==> src/rtl/seg_scan_ctrl.sv <==
// Scan controller for a 4-digit common-anode seven-segment display with frame-synchronous loading.
// Optional build macro SEG_LZB_EN enables leading-zero blanking of digits 3..1.
module seg_scan_ctrl #(
  parameter int DIGIT_TICKS = 3000,
  parameter int BLANK_TICKS = 300
) (
  input  logic        clk,
  input  logic        rst,
  input  logic        load_valid,
  output logic        load_ready,
  input  logic [15:0] load_data,
  output logic [6:0]  seg,
  output logic [3:0]  comm,
  output logic        frame_done
);

  localparam int TW = $clog2(DIGIT_TICKS);
  localparam logic [TW-1:0] TICK_LAST  = TW'(DIGIT_TICKS - 1);
  localparam logic [TW-1:0] TICK_BLANK = TW'(BLANK_TICKS);

  typedef enum logic {PH_BLANK, PH_DRIVE} phase_t;

  logic [15:0]   act;
  logic [15:0]   pend;
  logic          pv;
  logic [1:0]    dig;
  logic [TW-1:0] tick;

  phase_t        phase;
  logic          boundary;
  logic [3:0]    nib;
  logic          lit;
  logic [6:0]    seg_nxt;
  logic [3:0]    comm_nxt;

  function automatic logic [6:0] hex7(input logic [3:0] v);
    case (v)
      4'h0: hex7 = 7'b1000000;
      4'h1: hex7 = 7'b1111001;
      4'h2: hex7 = 7'b0100100;
      4'h3: hex7 = 7'b0110000;
      4'h4: hex7 = 7'b0011001;
      4'h5: hex7 = 7'b0010010;
      4'h6: hex7 = 7'b0000010;
      4'h7: hex7 = 7'b1111000;
      4'h8: hex7 = 7'b0000000;
      4'h9: hex7 = 7'b0010000;
      4'hA: hex7 = 7'b0001000;
      4'hB: hex7 = 7'b0000011;
      4'hC: hex7 = 7'b1000110;
      4'hD: hex7 = 7'b0100001;
      4'hE: hex7 = 7'b0000110;
      default: hex7 = 7'b0001110;
    endcase
  endfunction

  assign load_ready = ~pv;

  // Display for the current (dig, tick); registered below so outputs lag one cycle.
  always_comb begin
    boundary = (dig == 2'd3) && (tick == TICK_LAST);
    phase    = (tick < TICK_BLANK) ? PH_BLANK : PH_DRIVE;
    nib      = act[{dig, 2'b00} +: 4];
`ifdef SEG_LZB_EN
    case (dig)
      2'd3:    lit = |act[15:12];
      2'd2:    lit = |act[15:8];
      2'd1:    lit = |act[15:4];
      default: lit = 1'b1;
    endcase
`else
    lit = 1'b1;
`endif
    seg_nxt  = 7'b1111111;
    comm_nxt = 4'b0000;
    if (phase == PH_DRIVE && lit) begin
      seg_nxt  = hex7(nib);
      comm_nxt = 4'b0001 << dig;
    end
  end

  // A transfer needs pv=0 and the boundary swap needs pv=1, so they never collide.
  always_ff @(posedge clk or posedge rst) begin
    if (rst) begin
      act        <= '0;
      pend       <= '0;
      pv         <= 1'b0;
      dig        <= 2'd0;
      tick       <= '0;
      seg        <= 7'b1111111;
      comm       <= 4'b0000;
      frame_done <= 1'b0;
    end else begin
      seg        <= seg_nxt;
      comm       <= comm_nxt;
      frame_done <= boundary;
      if (tick == TICK_LAST) begin
        tick <= '0;
        dig  <= dig + 2'd1;
      end else begin
        tick <= tick + 1'b1;
      end
      if (boundary && pv) begin
        act <= pend;
        pv  <= 1'b0;
      end else if (load_valid && !pv) begin
        pend <= load_data;
        pv   <= 1'b1;
      end
    end
  end

endmodule

==> config.mk <==
export PLATFORM = ihp-sg13g2
export DESIGN_NAME = seg_scan_ctrl
export DESIGN_NICKNAME = d
export VERILOG_FILES = /design/src/rtl/seg_scan_ctrl.sv
export SDC_FILE = /design/constraint.sdc
export NUM_CORES = 1
export LEC_CHECK = 0
export BUFFER_PORTS_ARGS = -buffer_cell sg13g2_buf_2
export CORE_MARGIN = 20
export CORE_UTILIZATION = 40
export DETAILED_ROUTE_END_ITERATION = 10
export GPL_ROUTABILITY_DRIVEN = 0
export SYNTH_ARGS = -nofsm -noshare
export SYNTH_HDL_FRONTEND = slang
export SYNTH_SLANG_ARGS = --single-unit
==> constraint.sdc <==
create_clock -name clk -period 4 [get_ports clk]
set_clock_uncertainty 0.2 [all_clocks]
set_input_delay 0.6 -clock clk [delete_from_list [all_inputs] [get_ports clk]]
set_output_delay 0.6 -clock clk [all_outputs]
set_load 0.02 [all_outputs]
==> results.md, run 1 <==
* 1st-iter DRT viols at 67
* CTS tree: done
* Vias in the first global route at 1646
* Hold WS at 86.6 ps
* Crit-path leading delay family: simple AND/OR/NAND/NOR gates
* Buf/Inv on CP at 1
* Main area contributors after synthesis: dfrbpq_1 (62%), mux2_1 (13%), mux4_1 (3.3%), xnor2_1 (2.8%), inv_1 (2.4%)
* Total GRT Usage at 4.42%
* Run status: finished with violations
* Max Fclk at 587 MHz
* Total CTS buffers at 17
* PostCTS Resize Cnt at 0
* Core area at 11000 um^2
* Fin. max-slew vios at 0
* Path length in cells of the critical path at 5
* DP HPWL at 4750 um
* Final Non-Filler Cells at 269
* Metal3 wire len at 3010 um
* Placed cells at 247
* Synth area leader: dfrbpq_1
* Nets at 285
* Die area at 22000 um^2
* DR pass1 iterations at 4
* Clk pwr share at 36.3%
* R2R cell count at 5
* Register share of total power at 62.2%
* Most frequent cells in the layout: dfrbpq_1 (59), mux2_1 (33), buf_2 (31), inv_1 (26), buf_1 (17)
* Internal at 1110 uW
* Setup crit start: tick[8]
* Avg Inst Size Synth at 22.5 um^2
* Commonest non-fill, non-tap cell in the layout: dfrbpq_1
* Yosys warnings at 1
* First-pass GRT wire length at 10200 um
* Leak pwr at 0.379 uW
* Distinct cells, synth at 26
* Synth Cell Area at 4680 um^2
* Area share of the largest cell type after synthesis at 61.7%
* Net Sw Frac at 13.7%
* Failing checks: max-fanout violations
* Clk sinks at 59
* Minimum clock period at 1700 ps
* Tapcells at 0
* Worst min path class: flop to flop
* Worst skew pair latency at 330 ps
* Tcrit/Tclk final at 42.6%
* Largest net degree at the start of global routing at 17
* WL/cell at 24.0 um
* ANT nets after route at 0
* Relative slew slack at 85.5%
* Post-CTS Setup Bufs at 0
* Power Total at 1290 uW
* R2R setup slack at 2300 ps
* CTS max path bufs at 2
* IO buf count at 31
* Total Routed Length at 6460 um
* Share of cells above drive strength 1 at 18.2%
* Net switching power at 177 uW
* Ant. Diodes at 0
* Worst-Margin Slew at 363 ps
* Vias per cell at 5.80
* Syn nets at 227
* Crit end category: flop
* Hold_buf cts at 0
* Setup crit end: act[7]
* Total number of vias at 1559
* Clock transition at path regs at 30 ps
* Peak VDD IR at 1.46 mV
* CP required at 4010 ps
* Initial antenna violation count at 0
* Area delta synth->final at 15.8%
* RR Startpoint: tick[8]
* Post-Layout Inst Area at 5420 um^2
* Mapped Cells at 208
* Crit Reg-Reg Endpoint: act[7]
* Num ports at 32
* Remaining DRCs at 0
* Unrepaired setup endpoints after global routing: false
* Setup violators final at 0
* Chip height at 148 um
* Sequential fraction of the synthesis area at 61.7%
* Maxcap violations at 0
* Cell Rows at 27
* Slowest CP cell: or4_1
* Clk root buf: buf_4
* Die width at 148 um
* Comb pwr share at 1.5%
* Largest fanout on the critical path at 8
* Crit start category: flop
* Crit-path cells: nand3_1, or4_1, nor3_2, buf_1, mux2_1
* Setup TNS at 0 ps
* Placed Area at 5000 um^2
* Starting Density at 42.5%
* CP Class: flop to flop
* Yosys reg bits at 59
* Final hold violation count at 0
* Worst path max stage delay at 280 ps
* DRT Metal2 WL at 3430 um
* PD cells at 238 nW/um^2
* Metal4 wire length at 17 um
* Max-fanout violation count at 1
* Worst path arrival time at 1710 ps
* GRT overflow at 0
* CTS H-tree lvls at 4
[area by class of cell]
cell class / count / area [um^2]
Fill cell: 627 / 5600
Sequential cell: 59 / 2890
Multi-Input combinational cell: 119 / 1590
Timing Repair Buffer: 48 / 405
Clock buffer: 17 / 392
Inverter: 21 / 114
Clock inverter: 5 / 27.2
[layer usage]
layer | GRT usage [%] | share of wire, % | vias up
Metal1 | - | - | 889
Metal5 | 0 | 0 | -
Metal3 | 7.25 | 47 | 9
Metal4 | 0 | 0.26 | 0
Metal2 | 10.8 | 53 | 661
[worst register-to-register path, stage by stage, from the launching register on]
cell and delay (ps):
dfrbpq_1 220, nand3_1 160, or4_1 280, nor3_2 260
buf_1 260, mux2_1 200
[synth_stat cells (all sizes together)]
cell type,instances
xnor2,9
dfrbpq,59
nor4,5
nor3,7
or4,1
nand3,4
nand2,7
nor2,10
inv,21
a21oi,7
nand4,1
mux4,4
or3,3
xor2,2
mux2,33
and3,2
or2,2
and2,3
buf,9
a221oi,5
nand2b,3
o21ai,8
nor2b,3
[power by group through the flow]
| stage | sequential [uW] | combinational (uW) | clock, uW |
|---|---|---|---|
| floorplan | 810 | 9.52 | 0 |
| global placement | 810 | 18.7 | 0 |
| detailed placement | 811 | 19.1 | 0 |
| CTS | 803 | 19.1 | 477 |
| global route | 803 | 20.7 | 504 |
| finish | 803 | 18.7 | 469 |
[cell families after synthesis]
kind of cell	count (synthesis)	synth area share [%]
flops	59	61.7
simple gates	51	10.1
xor+xnor	11	3.41
mux	37	16.0
compound gates	20	4.46
buf+inv	30	4.22
[registers in the layout, indices dropped and copies added, names as in the netlist]
register    count
act            16
comm            4
dig             2
frame_done      1
pend           16
pv              1
seg             7
tick           12
[worst min-delay path by stage]
stage                        from  endpoint  slack (ps)  depth (start not counted)
after global placement    tick[1]   tick[1]          70                          1
after global routing      tick[1]   tick[1]          90                          1
final                     tick[1]   tick[1]          90                          1
after CTS                 tick[0]   tick[0]          90                          1
after detailed placement  tick[1]   tick[1]          80                          1
after floorplan           tick[1]   tick[1]          60                          1
[metrics by stage]
stage	setup slack, ps	utilization, %
2_1_floorplan	1960	-
3_3_place_gp	2250	45.4
3_5_place_dp	2230	45.4
4_1_cts	2270	49.2
5_1_grt	2150	49.2
6_report	2300	49.2
Power figures use the tool's default switching activity.
==> run 2: changes to the inputs <==
--- a/config.mk
+++ b/config.mk
@@ -5,6 +5,7 @@
 export SDC_FILE = /design/constraint.sdc
 export NUM_CORES = 1
 export LEC_CHECK = 0
+export ABC_AREA = 1
 export BUFFER_PORTS_ARGS = -buffer_cell sg13g2_buf_2
 export CORE_MARGIN = 20
 export CORE_UTILIZATION = 40
==> constraint.sdc (replaced) <==
create_clock -name clk -period 1.75 [get_ports clk]
set_clock_uncertainty 0.2 [all_clocks]
set_input_delay 0.2625 -clock clk [delete_from_list [all_inputs] [get_ports clk]]
set_output_delay 0.2625 -clock clk [all_outputs]
set_load 0.02 [all_outputs]
==> results.md, run 2 <==
* Crit Reg-Reg Endpoint: act[10] (was act[7])
* Clk sinks at 59 (unchanged)
* Initial antenna violation count at 0 (unchanged)
* Fin worst setup slack at 283 ps (was 2300 ps)
* Nets at 373 (was 285)
* Sequential fraction of the synthesis area at 58.8% (was 61.7%)
* Crit start category: flop (unchanged)
* Remaining DRCs at 0 (unchanged)
* Largest registers: act: 16 flops, pend: 16 flops, tick: 12 flops (unchanged)
* Slowest CP cell: buf_1 (was or4_1)
* Most frequent cells after synthesis: dfrbpq_1 (59), inv_1 (41), nand2_1 (33), nor2_1 (26), o21ai_1 (24) (was dfrbpq_1 (59), mux2_1 (33), inv_1 (21), nor2_1 (10), xnor2_1 (9))
* Setup violators final at 0 (unchanged)
* CP most frequent cell: nand2_2
* Internal at 2540 uW (was 1110 uW)
* RR Startpoint: tick[0] (was tick[8])
* Unrepaired setup endpoints after global routing: false (unchanged)
* Register share of total power at 61.8% (was 62.2%)
* CTS tree: done (unchanged)
* Worst path max stage delay at 240 ps (was 280 ps)
* Max-fanout violation count at 1 (unchanged)
* Largest net degree at the start of global routing at 17 (unchanged)
* Chip height at 151 um (was 148 um)
* Die area at 22700 um^2 (was 22000 um^2)
* PostCTS Resize Cnt at 0 (unchanged)
* R2R setup slack at 280 ps (was 2300 ps)
* Worst path arrival time at 1460 ps (was 1710 ps)
* Crit-path cells: nand2_2, nor2_2, nand4_1, nor3_2, buf_1, nand2_2, o21ai_1 (was nand3_1, or4_1, nor3_2, buf_1, mux2_1)
* Buf/Inv on CP at 1 (unchanged)
* Post-CTS Setup Bufs at 0 (unchanged)
* Worst skew pair latency at 320 ps (was 330 ps)
* CTS H-tree lvls at 4 (unchanged)
* Setup crit end: act[10] (was act[7])
* Yosys reg bits at 59 (unchanged)
* Max Fclk at 682 MHz (was 587 MHz)
* Synth Cell Area at 4910 um^2 (was 4680 um^2)
* Count leader, synth: dfrbpq_1 (unchanged)
* Mapped Cells at 277 (was 208)
* Distinct cells, synth at 23 (was 26)
* Metal3 wire len at 3370 um (was 3010 um)
* R2R cell count at 7 (was 5)
* Cell Rows at 28 (was 27)
* PD cells at 496 nW/um^2 (was 238 nW/um^2)
* Area delta synth->final at 20.4% (was 15.8%)
* Clk pwr share at 36.1% (was 36.3%)
* Tapcells at 0 (unchanged)
* Failing checks: max-fanout violations (unchanged)
* Leak pwr at 0.401 uW (was 0.379 uW)
* Comb pwr share at 2.0% (was 1.5%)
* Hold_buf cts at 17 (was 0)
* Core area at 11700 um^2 (was 11000 um^2)
* Ys flop type: dfrbpq_1 (unchanged)
* Total Routed Length at 6920 um (was 6460 um)
* Total GRT Usage at 4.48% (was 4.42%)
* Crit end category: flop (unchanged)
* CTS max path bufs at 2 (unchanged)
* Setup TNS at 0 ps (unchanged)
* Peak VDD IR at 8.33 mV (was 1.46 mV)
* CP Class: flop to flop (unchanged)
* Worst-Margin Slew at 283 ps (was 363 ps)
* Setup crit start: tick[0] (was tick[8])
* Worst min path class: flop to flop (unchanged)
* Metal4 wire length at 55 um (was 17 um)
* First-pass GRT wire length at 11200 um (was 10200 um)
* DRT Metal2 WL at 3490 um (was 3430 um)
* Share of cells above drive strength 1 at 22.7% (was 18.2%)
* Net switching power at 387 uW (was 177 uW)
* Relative slew slack at 88.7% (was 85.5%)
* IO buf count at 31 (unchanged)
* Largest fanout on the critical path at 8 (unchanged)
* DR pass1 iterations at 4 (unchanged)
* Crit-path leading delay family: simple AND/OR/NAND/NOR gates (unchanged)
* Yosys warnings at 1 (unchanged)
* Total CTS buffers at 17 (unchanged)
* Maxcap violations at 0 (unchanged)
* Num ports at 32 (unchanged)
* Starting Density at 42.0% (was 42.5%)
* GRT overflow at 0 (unchanged)
* Main area contributors after synthesis: dfrbpq_1 (59%), mux2_1 (5.9%), nand2_1 (4.9%), inv_1 (4.5%), o21ai_1 (4.4%) (was dfrbpq_1 (62%), mux2_1 (13%), mux4_1 (3.3%), xnor2_1 (2.8%), inv_1 (2.4%))
* Clock transition at path regs at 30 ps (about the same)
* Vias per cell at 5.35 (was 5.80)
* ANT nets after route at 0 (unchanged)
* DP HPWL at 5180 um (was 4750 um)
* Net Sw Frac at 13.2% (was 13.7%)
* Final hold violation count at 0 (unchanged)
* Avg Inst Size Synth at 17.7 um^2 (was 22.5 um^2)
* Area share of the largest cell type after synthesis at 58.8% (was 61.7%)
* Pre-CTS setup slack at 255 ps (was 2230 ps)
* Run status: finished with violations (unchanged)
* Most frequent cells in the layout: dfrbpq_1 (59), inv_1 (46), buf_2 (35), nand2_1 (33), nor2_1 (26) (was dfrbpq_1 (59), mux2_1 (33), buf_2 (31), inv_1 (26), buf_1 (17))
* CP required at 1740 ps (was 4010 ps)
* Commonest non-fill, non-tap cell in the layout: dfrbpq_1 (unchanged)
* WL/cell at 19.4 um (was 24.0 um)
* Minimum clock period at 1470 ps (was 1700 ps)
* Syn nets at 296 (was 227)
* Path length in cells of the critical path at 7 (was 5)
* Ant. Diodes at 0 (unchanged)
* 1st-iter DRT viols at 74 (was 67)
* Fin. max-slew vios at 0 (unchanged)
* Die width at 151 um (was 148 um)
* Clk root buf: buf_4 (unchanged)
* Vias in the first global route at 2036 (was 1646)
* Total number of vias at 1909 (was 1559)
* Tcrit/Tclk final at 83.8% (was 42.6%)
* Synth area leader: dfrbpq_1 (unchanged)
[run 2: changes by cell type after synthesis, sizes merged, moves of 4 or more]
cell	delta
nand2	+45
inv	+22
nor2	+21
mux2	-17
o21ai	+16
a221oi	-5
nand3	+5
nor3	+5
xnor2	-5
mux4	-4
nor4	-4
[run 2: power groups by stage]
stage | combinational, uW | sequential [uW] | clock [uW]
detailed placement | 36.7 | 1830 | 0
global placement | 36.2 | 1830 | 0
finish | 59.7 | 1810 | 1060
global route | 64.5 | 1810 | 1140
floorplan | 12.5 | 1830 | 0
CTS | 59.4 | 1810 | 1080
[run 2: per-stage QoR]
step                hold WS, ps  cell area (um^2)  total power (uW)  cells  util, %
detailed placement         70.2              5210              1870    318     44.6
floorplan                  58.0              4910              1840    277        -
finish                     74.4              5910              2930    357     50.6
global placement           69.1              5210              1860    318     44.6
global route               97.5              5910              3010    357     50.6
CTS                        78.6              5910              2950    357     50.6
[run 2: per-layer routing]
metal,global-route usage [%],share of wire [%],vias to the layer above
Metal4,0,0.79,0
Metal3,8.16,49,18
Metal2,9.91,50,808
Metal1,-,-,1083
Metal5,0,0,-
[run 2: cell families (layout without fill, tap and decap cells)]
kind of cell	Yosys count	in the layout	synth area share [%]
xor gates and xnor gates	5	5	1.48
muxes	16	16	5.91
buffers and inverters	50	130	7.39
DFF	59	59	58.8
and+or+nand+nor	114	114	20.3
AOI/OAI and AO/OA	33	33	6.10
[run 2: how the worst min path moves through the flow]
| stage | startpoint | endpoint | slack (ps) | depth (start not counted) |
|---|---|---|---|---|
| CTS | tick[1] | tick[1] | 80 | 1 |
| detailed placement | tick[1] | tick[1] | 70 | 1 |
| finish | tick[1] | tick[1] | 70 | 1 |
| floorplan | tick[1] | tick[1] | 60 | 1 |
| global route | rst | pend[3] | 100 | 2 |
| global placement | tick[0] | tick[0] | 70 | 1 |
[run 2: area by class of cell]
| type | instances | area [um^2] |
|---|---|---|
| Clock buffer | 17 | 392 |
| Clock inverter | 5 | 27.2 |
| Fill cell | 641 | 5770 |
| Inverter | 43 | 238 |
| Multi-Input combinational cell | 168 | 1660 |
| Sequential cell | 59 | 2890 |
| Timing Repair Buffer | 65 | 706 |
==> run 3: changes to the inputs <==
--- a/config.mk
+++ b/config.mk
@@ -5,7 +5,7 @@
 export SDC_FILE = /design/constraint.sdc
 export NUM_CORES = 1
 export LEC_CHECK = 0
-export ABC_AREA = 1
+export ABC_AREA = 0
 export BUFFER_PORTS_ARGS = -buffer_cell sg13g2_buf_2
 export CORE_MARGIN = 20
 export CORE_UTILIZATION = 40
==> constraint.sdc (replaced) <==
create_clock -name clk -period 1.2 [get_ports clk]
set_clock_uncertainty 0.2 [all_clocks]
set_input_delay 0.18 -clock clk [delete_from_list [all_inputs] [get_ports clk]]
set_output_delay 0.18 -clock clk [all_outputs]
set_load 0.02 [all_outputs]
==> results.md, run 3 (same netlist as run 1, synthesis figures left out) <==
* Maxcap violations at 0 (unchanged)
* ANT nets after route at 0 (unchanged)
* Unrepaired setup endpoints after global routing: true (was false)
* Clk sinks at 59 (unchanged)
* CTS tree: done (unchanged)
* IO buf count at 31 (unchanged)
* Worst min path class: flop to flop (unchanged)
* Worst path arrival time at 1300 ps (was 1460 ps)
* Vias in the first global route at 1987 (was 2036)
* Die area at 22000 um^2 (was 22700 um^2)
* Initial antenna violation count at 0 (unchanged)
* DP HPWL at 5200 um (was 5180 um)
* Peak VDD IR at 6.46 mV (was 8.33 mV)
* Final Non-Filler Cells at 349 (was 357)
* Run status: finished with violations (unchanged)
* Failing checks: max-fanout violations, negative setup slack (was max-fanout violations)
* Core area at 11000 um^2 (was 11700 um^2)
* Starting Density at 42.5% (was 42.0%)
* Largest registers: act: 16 flops, pend: 16 flops, tick: 12 flops (unchanged)
* Num ports at 32 (unchanged)
* Tapcells at 0 (unchanged)
* Fin. max-slew vios at 0 (unchanged)
* Largest net degree at the start of global routing at 17 (unchanged)
* CP Class: flop to flop (unchanged)
* Crit start category: flop (unchanged)
* Cell Rows at 27 (was 28)
* Total CTS buffers at 17 (unchanged)
* Vias per cell at 5.45 (was 5.35)
* Commonest non-fill, non-tap cell in the layout: dfrbpq_1 (unchanged)
* Worst skew pair latency at 330 ps (was 320 ps)
* Chip height at 148 um (was 151 um)
* Minimum clock period at 1310 ps (was 1470 ps)
* DR pass1 iterations at 4 (unchanged)
* Crit end category: flop (unchanged)
* CTS max path bufs at 2 (unchanged)
* Power Total at 4460 uW (was 2930 uW)
* PD cells at 688 nW/um^2 (was 496 nW/um^2)
* Relative slew slack at 90.6% (was 88.7%)
* Total number of vias at 1902 (was 1909)
* Area delta synth->final at 38.5% (was 20.4%)
* Ant. Diodes at 0 (unchanged)
* GRT overflow at 0 (unchanged)
* Die width at 148 um (was 151 um)
* Setup violators final at 24 (was 0)
* Fin worst setup slack at -112 ps (was 283 ps)
* Leak pwr at 0.334 uW (was 0.401 uW)
* Most frequent cells in the layout: dfrbpq_1 (54), buf_1 (52), buf_2 (47), mux2_1 (33), buf_8 (27) (was dfrbpq_1 (59), inv_1 (46), buf_2 (35), nand2_1 (33), nor2_1 (26))
* Placed cells at 282 (was 318)
* Largest fanout on the critical path at 5 (was 8)
* Max Fclk at 762 MHz (was 682 MHz)
* Clk root buf: buf_4 (unchanged)
* Total GRT Usage at 4.88% (was 4.48%)
* Nets at 355 (was 373)
* Clock transition at path regs at 30 ps (about the same)
* WL/cell at 21.7 um (was 19.4 um)
* Worst-Margin Slew at 235 ps (was 283 ps)
* Max-fanout violation count at 1 (unchanged)
* 1st-iter DRT viols at 72 (was 74)
* CTS H-tree lvls at 4 (unchanged)
* Final hold violation count at 0 (unchanged)
* Tcrit/Tclk final at 109% (was 83.8%)
* Remaining DRCs at 0 (unchanged)
* Total Routed Length at 7580 um (was 6920 um)
* First-pass GRT wire length at 11800 um (was 11200 um)
* CP required at 1190 ps (was 1740 ps)
* Share of cells above drive strength 1 at 28.4% (was 22.7%)
==> run 3: final timing paths <==
kind / startpoint / to / slack (ps) / cells past startpoint
setup / recovery: dig[1] / seg[0] / -110 / 5
hold / removal: pend[14] / act[14] / 110 / 1
setup reg to reg: dig[1] / seg[0] / -110 / 5
hold reg to reg: pend[14] / act[14] / 110 / 1
max in group asynchronous: rst / tick[3] / 200 / 4
min in group asynchronous: rst / pend[11] / 290 / 3
==> run 3: cell type report <==
type,instances,area (um^2)
fillers,562,4540
flip-flops and latches,59,2900
multi-input cells,119,1690
repair buffers,118,1280
clock buffers,27,464
inverters,21,118
clock inverters,5,27.2
==> run 3: worst max-delay path: stages, from the launching register on <==
cell and delay (ps):
dfrbpq_2 250, mux4_1 340, buf_1 110, and2_2 90, nor2b_1 80, nor4_2 110
==> run 3: through the flow <==
step	setup TNS [ps]	setup WS, ps	hold WS (ps)	util [%]	instance area [um^2]
after CTS	-1460	-77.8	115	57.5	6330
after floorplan	-3170	-234	57.5	-	4720
after global routing	-4100	-185	126	58.8	6480
final	-1980	-112	113	58.8	6480
after detailed placement	-1830	-112	107	48.9	5390
after global placement	-1660	-123	109	48.9	5390
==> run 3: what timing repair did <==
| action | 4_1_cts | 5_1_grt |
|---|---|---|
| endpoints found under the setup margin | 31 | 40 |
| setup buffers | 13 | 8 |
| pin swaps | 7 | 8 |
| hold buffers | 18 | 0 |
| hold endpoints to repair | 20 | 0 |
| resized for setup | 13 | 21 |
==> run 3: per-layer routing <==
| layer | share of wire, % | track usage [%] | vias to the layer above | routed length, um |
|---|---|---|---|---|
| Metal4 | 2.4 | 0 | 0 | 182 |
| Metal2 | 53 | 11.9 | 830 | 4040 |
| Metal1 | - | - | 1041 | - |
| Metal5 | 0 | 0 | - | 0 |
| Metal3 | 44 | 8.04 | 31 | 3350 |
==> run 3: report_power, final <==
group / switching (uW) / internal (uW)
logic: 38.2 / 67.7
registers: 9.16 / 2670
clock network: 575 / 1110
